[src/rtl/prog_fsm.sv]
// Table-driven Moore FSM: next state and output come from writable tables
// that are loaded while halted and survive reset.
module prog_fsm #(
    parameter int unsigned IN_W        = 2,
    parameter int unsigned ST_W        = 3,
    parameter int unsigned OUT_W       = 3,
    parameter int unsigned NUM_STATES  = 8,
    parameter int unsigned RESET_STATE = 0,
    parameter int unsigned CNT_W       = 16
) (
    input  logic                                       clk,
    input  logic                                       reset,
    input  logic                                       run,
    input  logic [IN_W-1:0]                            a,
    input  logic                                       cfg_valid,
    output logic                                       cfg_ready,
    input  logic                                       cfg_sel,
    input  logic [ST_W+IN_W-1:0]                       cfg_addr,
    input  logic [((ST_W > OUT_W) ? ST_W : OUT_W)-1:0] cfg_data,
    input  logic                                       clr_cnt,
    output logic [ST_W-1:0]                            state_o,
    output logic [OUT_W-1:0]                           saida,
    output logic                                       changed,
    output logic                                       err,
    output logic [CNT_W-1:0]                           trans_cnt
);

    localparam int unsigned     TR_DEPTH  = 1 << (ST_W + IN_W);
    localparam int unsigned     OUT_DEPTH = 1 << ST_W;
    localparam logic [ST_W-1:0] RST_ST    = ST_W'(RESET_STATE);
    localparam logic [CNT_W-1:0] CNT_MAX  = '1;

    logic [ST_W-1:0]  trans_tbl [TR_DEPTH];
    logic [OUT_W-1:0] out_tbl   [OUT_DEPTH];

    logic             cfg_we;
    logic [ST_W-1:0]  nxt_raw;
    logic [ST_W-1:0]  nxt;
    logic             illegal;
    logic [ST_W-1:0]  state_d;
    logic [OUT_W-1:0] saida_d;
    logic             changed_d;
    logic             err_d;
    logic [CNT_W-1:0] cnt_d;

    assign cfg_ready = ~run;
    assign cfg_we    = cfg_valid & ~run & ~reset;

    // Table storage has no reset so a loaded program survives reset.
    always_ff @(posedge clk) begin
        if (cfg_we) begin
            if (!cfg_sel) begin
                trans_tbl[cfg_addr] <= cfg_data[ST_W-1:0];
            end else begin
                out_tbl[cfg_addr[ST_W-1:0]] <= cfg_data[OUT_W-1:0];
            end
        end
    end

    assign nxt_raw = trans_tbl[{state_o, a}];
    assign illegal = 32'(nxt_raw) >= NUM_STATES;
    assign nxt     = illegal ? RST_ST : nxt_raw;

    always_comb begin
        state_d   = state_o;
        saida_d   = saida;
        changed_d = 1'b0;
        err_d     = 1'b0;
        cnt_d     = trans_cnt;
        if (run) begin
            state_d   = nxt;
            saida_d   = out_tbl[nxt];
            changed_d = (nxt != state_o);
            err_d     = illegal;
            if (changed_d && (trans_cnt != CNT_MAX)) begin
                cnt_d = trans_cnt + CNT_W'(1);
            end
        end
        // Clear wins over a same-cycle increment.
        if (clr_cnt) begin
            cnt_d = '0;
        end
    end

    always_ff @(posedge clk) begin
        if (reset) begin
            state_o   <= RST_ST;
            saida     <= '0;
            changed   <= 1'b0;
            err       <= 1'b0;
            trans_cnt <= '0;
        end else begin
            state_o   <= state_d;
            saida     <= saida_d;
            changed   <= changed_d;
            err       <= err_d;
            trans_cnt <= cnt_d;
        end
    end

endmodule

[config.mk]
export PLATFORM = asap7
export DESIGN_NAME = prog_fsm
export DESIGN_NICKNAME = d
export VERILOG_FILES = /design/src/rtl/prog_fsm.sv
export SDC_FILE = /design/constraint.sdc
export NUM_CORES = 1
export LEC_CHECK = 0
export BUFFER_PORTS_ARGS = -buffer_cell BUFx2_ASAP7_75t_R
export CAP_MARGIN = 20
export CORE_ASPECT_RATIO = 0.9
export CORE_MARGIN = 1
export CORE_UTILIZATION = 40
export CORNER = TC
export DETAILED_ROUTE_END_ITERATION = 10
export PLACE_DENSITY_LB_ADDON = 0.05
export SLEW_MARGIN = 20
export SYNTH_ARGS = -nofsm -noshare
export SYNTH_HDL_FRONTEND = slang
export SYNTH_SLANG_ARGS = --single-unit
[constraint.sdc]
# times in ps, capacitances in fF
create_clock -name clk -period 360 [get_ports clk]
set_input_delay 18 -clock clk [delete_from_list [all_inputs] [get_ports clk]]
set_output_delay 18 -clock clk [all_outputs]
set_load 1 [all_outputs]
### After elaboration in Yosys (flattened, before gate mapping)

Memory sizes are Yosys's and may differ from the RTL's. A register that Yosys moved wholly into a read port is not among the register bits.
Cells that the tools add are included.

* bits in registers: 20
* RAM bits: 120
* input bits: 16
* logic and storage cells: 22
* memories kept: 2

Memories
* trans_tbl: depth 32, bits a word 3, rd ports 1, clocked after memory_dff 0, wr ports 1, line 33 `logic [ST_W-1:0] trans_tbl [TR_DEPTH];`
* out_tbl: depth 8, bits a word 3, rd ports 1, clocked after memory_dff 1, wr ports 1, line 34 `logic [OUT_W-1:0] out_tbl [OUT_DEPTH];`

* add/sub/neg operators: 1
* equality and inequality tests: 2
* multiplexer cells: 6
* bitwise logic cells: 4
* reductions and logical operators: 4

Operators with widths (count)
* $add 16x1->16 const B: 1
* $ne 16x16->1 const B: 1
* $mux 1: 6
* $reduce_or 2->1: 2
* $ne 3x3->1: 1
* $and 1x1->1: 2
* $not 1->1: 2
* $reduce_and 2->1: 1
* $logic_and 1x1->1: 1

### Longest topological paths before layout

Gate-level depths: netlist (run 1).

* depth in word-level cells: 5
* gate-level depth with buffers: 13

### Least setup slack after synthesis (run 1)

OpenSTA, ideal clock, no wires.

* path type: register -> register
* start point: reg trans_cnt[1]
* end point: reg trans_cnt[4]
* setup time: 20.1 ps
* arrival time: 382.3 ps
* setup slack: -42.5 ps
* cell stages (with the launch flop): 10
* buffers on the path: 1
* clock period less this slack: 402.5 ps
* cells stage by stage: DFFHQNx1 > OR5x1 > OR5x1 > OR5x1 > OR3x1 > OR2x2 > BUFx6f > AND2x4 > NAND2x2 > OA211x2

* cells in the longest elaborated chain, start to end: 3

RTL lines
* start, declared: line 25 `output logic [CNT_W-1:0] trans_cnt`
* start signal, assigned: line 97 `trans_cnt <= cnt_d;`
* parallel branches: the longest is 3 deep, another holds $add 16x1->16

Several ways; the timed one is not identified.
A chain may end at the register's enable or synchronous reset.

### Worst setup path after layout (run 1)

* start point: reg trans_cnt[4]
* end point: reg trans_cnt[9]

Same word-level chain as after synthesis.

==> results of run 1 <==
## layout make-up
| class | count | area [µm²] |
|---|---|---|
| clock buffer | 25 | 5.307 |
| clock inverter | 7 | 0.6853 |
| fill | 1293 | 134.9 |
| inverter | 87 | 3.805 |
| multi-input combinational | 551 | 53.83 |
| sequential | 143 | 41.70 |
| tap | 112 | 3.266 |
| tie | 1 | 0.04374 |
| timing repair buffer | 145 | 12.80 |
## state kept, by name (all words and copies together), names as in the netlist
register,flops
state_o,3
out_tbl,24
changed,1
trans_cnt,16
trans_tbl,96
saida,3
## synthesized netlist by cell type, types with 6 or more instances
master / count
BUFx2: 34
NOR2x1: 102
OA21x2: 49
NAND2x1: 98
OR2x2: 7
AO21x1: 102
OR3x1: 39
AND2x2: 20
AOI211x1: 7
AO31x2: 6
AOI21x1: 7
AND3x1: 24
OR5x1: 6
INVx1: 87
DFFHQNx1: 143
OA211x2: 58
## layer usage
| metal | vias up | global-route usage [%] | wire length, µm |
|---|---|---|---|
| M6 | 0 | 0 | 0 |
| M4 | 36 | 1.887 | 113 |
| M2 | 4157 | 20.65 | 1021 |
| M3 | 257 | 16.82 | 1095 |
| M7 | - | 0 | 0 |
| M5 | 0 | 1.778 | 33 |
| M1 | 3042 | - | - |
## final timing paths
kind                                     end  depth (start not counted)
setup reg to reg   trans_cnt[9]$_SDFFE_PP0P_                          8
setup / recovery   trans_cnt[9]$_SDFFE_PP0P_                          8
hold / removal    trans_tbl[25][1]$_DFFE_PP_                          3
hold reg to reg   trans_tbl[19][2]$_DFFE_PP_                          2
## per-stage QoR
stage | hold WS, ps | worst slack [ps]
CTS | 0.007210 | -21.89
detailed placement | 36.46 | -39.72
finish | 4.487 | -15.89
floorplan | 13.69 | -35.93
global route | 1.472 | -24.72
global placement | 36.25 | -35.75
## cell families (layout without fill, tap and decap cells)
family / Yosys count / count (layout) / synth area share (%)
buffers and inverters: 137 / 264 / 8.129
other: 1 / 1 / 0.04212
AND/OR/NAND/NOR: 309 / 309 / 26.53
flip-flops: 143 / 143 / 40.15
AO/OA/AOI/OAI: 242 / 242 / 25.14
## report_power, final
group | switching [W] | internal, W
Clock | 0.000204 | 0.000317
Combinational | 0.000112 | 0.000135
Sequential | 0.0000314 | 0.000538
## worst max-delay path, delay by kind of cell (launching register included)
family	cells	cell delay [ps]
AND/OR/NAND/NOR	7	275
flip-flops	1	54
AO/OA/AOI/OAI	1	32
## placed cells by master (no fill, tap or decap), types with 24 or more instances in the layout
master | Yosys | routed
BUFx2 | 34 | 55
INVx1 | 87 | 87
OA21x2 | 49 | 49
OA211x2 | 58 | 58
DFFHQNx1 | 143 | 143
NOR2x1 | 102 | 101
AO21x1 | 102 | 102
BUFx3 | 5 | 75
NAND2x1 | 98 | 98
AND3x1 | 24 | 24
OR3x1 | 39 | 39
## repair_timing
action / CTS / global route
hold buffers: 15 / 0
setup endpoints to repair: 19 / 19
gates resized for setup: 5 / 4
cloned: 0 / 0
setup buffers: 2 / 3
hold endpoints to repair: 22 / 0
pin swaps: 2 / 13
==> flow_summary.toml, run 1 <==
[yosys]
synth_area_leaders = "DFFHQNx1 (40%), AO21x1 (8.6%), NOR2x1 (8.6%), NAND2x1 (8.3%), OA211x2 (6.5%)"
ys_ff_latch = 143
synth_area_um2 = 103.9
yosysTopAreaCell = "DFFHQNx1"
synth_area_per_cell_um2 = 0.1248
yosys_warnings = 1
synth.top_cell.area_share_pct = 40.15
synth_cell_types = 32
async_flop_share_pct = 0
synth_ff_type = "DFFHQNx1"
ys_seq_area_share_pct = 40.15
synth_nets = 848
syn_inst = 832

[placement]
dp_hpwl_mm = 1.585
io_buffers = 39
gp_congestion = 0.5465
dp.cells = 1019
placed_cell_area_um2 = 113.5

[floorplan]
core_area_um2 = 256.4
start_util_pct = 40.51
die_w_um = 18.98
die_area_um2 = 328.2
die_h_um = 17.29
num_rows = 56
boundaryPins = 41

[setup_path]
critPathRequiredTime_ps = 431
r2r_start = "trans_cnt[4]$_SDFFE_PP0P_"
rrSetupSlack_ps = -16
crit_chain = "OR5x1 > OR5x1 > OR5x1 > OR3x1 > OR2x6 > AND2x4 > NAND2x2 > OA211x2"
critPathMaxStageDelay_ps = 56
startpoint = "trans_cnt[4]$_SDFFE_PP0P_"
endpoint_kind = "flip-flop"
worstPathMaxFanout = 8
crit_top_cell = "OR5x1"
crit_arrival_ps = 447
crit_type = "reg2reg"
critPathSlowestCell = "OR5x1"
startpoint_type = "flip-flop"

[sta]
maxSlewHeadroom_pct = 41.83
setup_slack_ps = -15.89
tightest_slew_ps = 186.1
finalClockSkew_ps = 5.766
maxSlewViolCount = 0
finalHoldViolCount = 0
fin_crit_ps = 375.9
finalSetupViolations = 15
rsz0062_at_grt = "true"
fmax_mhz = 2660
tns_ps = -154.0
period_share_pct = 104.4

[clock_tree]
clock-root-buffer = "BUFx4"
clockBufferDepth = 2
cts_tree = "done"
path_clk_slew_ps = 16
cts.sinks = 143
htreeDepth = 4
clk-insertion-delay-late_ps = 85
cts_made_buffers = 17

[routing]
wl_mm = 2.263
ant_nets = 0
wl_per_cell_um = 2.113
vias = 7492
viasPerCell = 6.995
remaining_drc_errors = 0
drtIter0Drc = 132
firstDrtPassIters = 4

[run_status]
outcome = "finished, violations left"
violations = "negative setup slack"

[min_path]
worstHoldStart = "cfg_addr[4]"
hold_path.class = "in2reg"

[pwr]
ir_drop_mv = 3.620
powerDensity_nw_per_um2 = 11020
total_power_w = 0.001338
power_leakage_nw = 115.4

[flow_run]
maxCapViolations = 0

[layout]
drive_gt1_share_pct = 34.31
fin_util_pct = 47.37
stdcell_count = 1071
diodes = 0
fin_nets = 962
syn_to_final_growth_pct = 16.93
final_area_um2 = 121.4

[grt]
grt_pass1_vias = 6886
gr-usage-all-layers_pct = 8.457
overflow = 0
grt_pass1_wl_mm = 3.522
grt_max_degree = 41
No activity file was read; power rests on OpenSTA's default activity.
==> inputs of run 2 (changes only) <==
Clock period 360 ps to 386 ps, I/O delays scaled along.
==> run 2 against run 1 <==
  * Via count down 2.2%
  * Clock-buffer cell count down 4
  * Die area unchanged
  * The flow now finishes without violations
==> flow_summary.toml, run 2 (synthesis gave the netlist of run 1 again) <==
[run_status]
outcome = "finished clean"

[placement]
gp_congestion = 0.5525
dp_hpwl_mm = 1.543
placed_cell_area_um2 = 109.6
io_buffers = 39

[pwr]
ir_drop_mv = 3.788
comb_power_share_pct = 17.8
powerDensity_nw_per_um2 = 10340
total_power_w = 0.001207
p_int_w = 0.0008805
power.switching_w = 0.0003265
pwr-share-clk_pct = 38.2
power_leakage_nw = 106.2
p_sw_share_pct = 27.05
seqPwrFrac_pct = 44.0

[floorplan]
die_h_um = 17.29
boundaryPins = 41
num_rows = 56
die_area_um2 = 328.2
core_area_um2 = 256.4
die_w_um = 18.98
start_util_pct = 40.51

[grt]
gr-usage-all-layers_pct = 8.289
overflow = 0
grt_pass1_vias = 6785
grt_pass1_wl_mm = 3.457
grt_max_degree = 41

[sta]
fmax_mhz = 2644
tightest_slew_ps = 171.5
tns_ps = 0
fin_crit_ps = 378.2
finalClockSkew_ps = 6.448
period_share_pct = 97.98
finalSetupViolations = 0
maxSlewHeadroom_pct = 46.41
maxSlewViolCount = 0
rsz0062_at_grt = "true"
finalHoldViolCount = 0

[setup_path]
crit_type = "reg2reg"
worstPathMaxFanout = 8
endpoint_kind = "flip-flop"
startpoint_type = "flip-flop"
crit_family = "simple AND/OR/NAND/NOR gates"
r2r_end = "trans_cnt[10]$_SDFFE_PP0P_"
r2r_start = "trans_cnt[0]$_SDFFE_PP0P_"
crit_arrival_ps = 449
path_buf_inv = 0
rrSetupSlack_ps = 8
crit_chain = "OR5x1 > OR5x1 > OR5x1 > OR3x1 > OR2x6 > AND2x4 > NAND2x2 > OA211x2"
r2r_cells = 8
critPathMaxStageDelay_ps = 54
critPathSlowestCell = "DFFHQNx1"
critPathRequiredTime_ps = 457
crit_top_cell = "OR5x1"
critical_path_depth = 8

[clock_tree]
cts_made_buffers = 17
clock-root-buffer = "BUFx4"
cts.sinks = 143
clk-insertion-delay-late_ps = 85
cts_tree = "done"
clockBufferDepth = 2
htreeDepth = 4
path_clk_slew_ps = 16

[routing]
viasPerCell = 7.202
wl_per_cell_um = 2.166
vias = 7324
wl_mm = 2.203
ant_nets = 0
remaining_drc_errors = 0
firstDrtPassIters = 3
drtIter0Drc = 197

[layout]
regArea_um2 = 41.70
diodes = 0
syn_to_final_growth_pct = 12.35
regMostFlops = "trans_tbl"
final_cell_mix = "DFFHQNx1 (143), NOR2x1 (102), AO21x1 (102), NAND2x1 (98), INVx1 (87)"
fin_nets = 908
n_fill_cell = 1299
final_area_um2 = 116.7
layout_commonest_cell = "DFFHQNx1"
drive_gt1_share_pct = 30.17
largest_register_ffs = 96
fin_util_pct = 45.51
multiInputGateArea_um2 = 53.76

[min_path]
worstHoldStart = "cfg_addr[3]"
hold_depth = 3
hold_path.class = "in2reg"
holdPathEnd = "trans_tbl[25][1]$_DFFE_PP_"

[flow_run]
maxCapViolations = 0
==> run 2: timing repair <==
action	4_1_cts	5_1_grt
hold buffers	10	0
hold endpoints to repair	18	0
setup endpoints to repair	11	11
setup buffers	1	4
gates resized for setup	0	1
pin swaps	1	2
==> run 2: final cells by class <==
| type | count | area share (%) |
|---|---|---|
| Sequential cell | 143 | 35.74 |
| Inverter | 87 | 3.261 |
| Clock inverter | 11 | 1.125 |
| Clock buffer | 21 | 3.911 |
| Multi-Input combinational cell | 551 | 46.07 |
| Timing Repair Buffer | 91 | 7.060 |
| Tie cell | 1 | 0.03749 |
| Tap cell | 112 | 2.799 |
==> run 2: power groups by stage <==
stage	Clock (W)	Combinational [W]	Sequential (W)
after floorplan	0	0.000175	0.000543
after global placement	0	0.000211	0.000545
after detailed placement	0	0.000213	0.000545
after CTS	0.000467	0.000216	0.000532
after global routing	0.000481	0.000226	0.000533
final	0.000461	0.000215	0.000531
==> run 2: worst max-delay path by stage <==
stage,from,end,slack (ps)
finish,trans_cnt[0]$_SDFFE_PP0P_,trans_cnt[10]$_SDFFE_PP0P_,8
global route,trans_cnt[0]$_SDFFE_PP0P_,trans_cnt[10]$_SDFFE_PP0P_,-3
CTS,trans_cnt[0]$_SDFFE_PP0P_,trans_cnt[11]$_SDFFE_PP0P_,5
detailed placement,trans_cnt[4]$_SDFFE_PP0P_,trans_cnt[7]$_SDFFE_PP0P_,-10
global placement,trans_cnt[4]$_SDFFE_PP0P_,trans_cnt[4]$_SDFFE_PP0P_,-7
floorplan,trans_cnt[1]$_SDFFE_PP0P_,trans_cnt[4]$_SDFFE_PP0P_,-10
==> run 2: worst reg2reg max path, delay by kind of cell (launching register included) <==
| kind | cells | stage delay [ps] |
|---|---|---|
| simple gates | 7 | 277 |
| flops | 1 | 54 |
| compound gates | 1 | 33 |
==> run 2: per-layer routing <==
layer  up-vias  wire length [µm]  share of wire, %  track usage (%)
M7           -                 0                 0                0
M6           0                 0                 0                0
M5           0                33               1.5            1.741
M4          36               124               5.6            1.958
M3         299              1080                49            16.90
M2        4055               965                44            19.66
M1        2934                 -                 -                -
==> run 2: metrics by stage <==
| step | hold WS (ps) | std cells | setup WS [ps] |
|---|---|---|---|
| after global routing | 2.444 | 1017 | -3.494 |
| after CTS | 1.115 | 1013 | 4.691 |
| after detailed placement | 38.71 | 970 | -9.516 |
| after global placement | 37.58 | 970 | -7.161 |
| final | 4.874 | 1017 | 7.789 |
| after floorplan | 14.99 | 832 | -9.930 |
==> inputs of run 3 (changes only) <==
Settings changed: PLACE_DENSITY_LB_ADDON 0.05 to 0.08.
==> run 3 against run 2 <==
  * Total power hardly changed
  * Largest power group unchanged
  * Via count decreased by 0.55%
  * Sequential power hardly changed
  * Clock-buffer cell count rose by 2
  * Highest routed layer unchanged
  * The flow now finishes with violations (negative setup slack)
  * Hold slack worse by 1.5 ps
  * Register-to-register slack worse by 13 ps
  * Cell count decreased by 0.69%
  * Routed wire length is 2.2% higher
==> flow_summary.toml, run 3 (synthesis gave the netlist of run 1 again) <==
[run_status]
outcome = "finished, violations left"
violations = "negative setup slack"

[layout]
layout_commonest_cell = "DFFHQNx1"
fin_nets = 901
diodes = 0
drive_gt1_share_pct = 29.84
n_fill_cell = 1305
largest_register_ffs = 96
final_cell_mix = "DFFHQNx1 (143), NOR2x1 (102), AO21x1 (102), NAND2x1 (98), INVx1 (86)"
regMostFlops = "trans_tbl"
fin_util_pct = 45.13
syn_to_final_growth_pct = 11.40

[pwr]
pwr-share-clk_pct = 38.7
seqPwrFrac_pct = 44.1
power.switching_w = 0.0003188
powerDensity_nw_per_um2 = 10430
power_leakage_nw = 105.0
comb_power_share_pct = 17.2
p_sw_share_pct = 26.43
p_int_w = 0.0008873
ir_drop_mv = 3.115

[setup_path]
crit_type = "reg2reg"
crit_chain = "OR5x1 > OR5x1 > OR5x1 > OR3x1 > OR2x6 > BUFx6f > AND3x4 > AO21x1 > OA211x2"
crit_arrival_ps = 473
endpoint_kind = "flip-flop"
crit_top_cell = "OR5x1"
critPathMaxStageDelay_ps = 55
startpoint_type = "flip-flop"
critPathSlowestCell = "DFFHQNx1"
worstPathMaxFanout = 7
r2r_cells = 9
critPathRequiredTime_ps = 468

[placement]
io_buffers = 39
dp_hpwl_mm = 1.562
gp_congestion = 0.5531
dp_slack_ps = -1.706

[clock_tree]
path_clk_slew_ps = 18
clock-root-buffer = "BUFx4"
clk-insertion-delay-late_ps = 86
clockBufferDepth = 2
cts_tree = "done"
cts.sinks = 143
htreeDepth = 4
cts_made_buffers = 17

[sta]
finalSetupViolations = 5
setup_slack_ps = -4.929
period_share_pct = 101.3
maxSlewHeadroom_pct = 44.16
fmax_mhz = 2558
finalHoldViolCount = 0
tightest_slew_ps = 178.7
maxSlewViolCount = 0
tns_ps = -18.51
rsz0062_at_grt = "true"
fin_crit_ps = 390.9
finalClockSkew_ps = 7.020

[grt]
grt_pass1_vias = 6688
overflow = 0
grt_pass1_wl_mm = 3.523
gr-usage-all-layers_pct = 8.426
grt_max_degree = 41

[floorplan]
num_rows = 56
die_area_um2 = 328.2
die_w_um = 18.98
start_util_pct = 40.51
die_h_um = 17.29
core_area_um2 = 256.4
boundaryPins = 41

[min_path]
hold_path.class = "in2reg"
hold_depth = 4

[routing]
wl_per_cell_um = 2.229
ant_nets = 0
wl_mm = 2.251
drtIter0Drc = 194
remaining_drc_errors = 0
viasPerCell = 7.212
vias = 7284
firstDrtPassIters = 4

[flow_run]
maxCapViolations = 0
## run 3: area by class of cell
class                      count  area, µm²  share of cell area (%)
clock buffer                  23      4.899                   4.234
clock inverter                 9     0.8165                  0.7057
inverter                      87      3.820                   3.302
multi-input combinational    551      53.87                   46.57
sequential                   143      41.70                   36.04
tap                          112      3.266                   2.823
tie                            1    0.04374                 0.03781
timing repair buffer          84      7.275                   6.289
## run 3: per-stage QoR
step	power [W]	instances	area [µm²]	hold WS [ps]
2_1_floorplan	0.0007178	832	103.9	14.99
3_3_place_gp	0.0007507	967	108.9	37.19
3_5_place_dp	0.0007515	967	108.9	37.06
4_1_cts	0.001212	1010	115.4	0.4067
5_1_grt	0.001238	1010	115.7	1.551
6_report	0.001206	1010	115.7	3.347
## run 3: power by group through the flow
stage	sequential [W]	combinational, W	clock (W)
6_report	0.000532	0.000207	0.000467
5_1_grt	0.000534	0.000218	0.000486
4_1_cts	0.000533	0.000208	0.000472
3_5_place_dp	0.000546	0.000205	0
3_3_place_gp	0.000547	0.000204	0
2_1_floorplan	0.000543	0.000175	0
## run 3: worst max-delay path, delay by kind of cell, from the launching register on
family / cells / cell delay (ps)
flops: 1 / 55
buf+inv: 1 / 19
compound gates: 2 / 53
simple gates: 6 / 257
## run 3: per-layer routing
| layer | routed length, µm | GRT usage (%) |
|---|---|---|
| M2 | 1022 | 20.71 |
| M3 | 1067 | 16.48 |
| M4 | 124 | 2.029 |
| M5 | 37 | 1.840 |
| M6 | 0 | 0 |
| M7 | 0 | 0 |
## run 3: final timing paths
kind / from / to / slack, ps
worst max-delay path: trans_cnt[4]$_SDFFE_PP0P_ / trans_cnt[6]$_SDFFE_PP0P_ / -5
worst min-delay path: cfg_addr[1] / out_tbl[0][2]$_DFFE_PP_ / 3
worst max register to register: trans_cnt[4]$_SDFFE_PP0P_ / trans_cnt[6]$_SDFFE_PP0P_ / -5
worst min register to register: trans_cnt[15]$_SDFFE_PP0P_ / trans_cnt[15]$_SDFFE_PP0P_ / 63
## run 3: repair_timing
item / in CTS / in global routing
pin swaps: 2 / 2
hold buffers: 10 / 0
endpoints found under the setup margin: 5 / 15
setup buffers: 1 / 1
gates cloned: 0 / 0
endpoints found under the hold margin: 18 / 0
resized for setup: 0 / 4
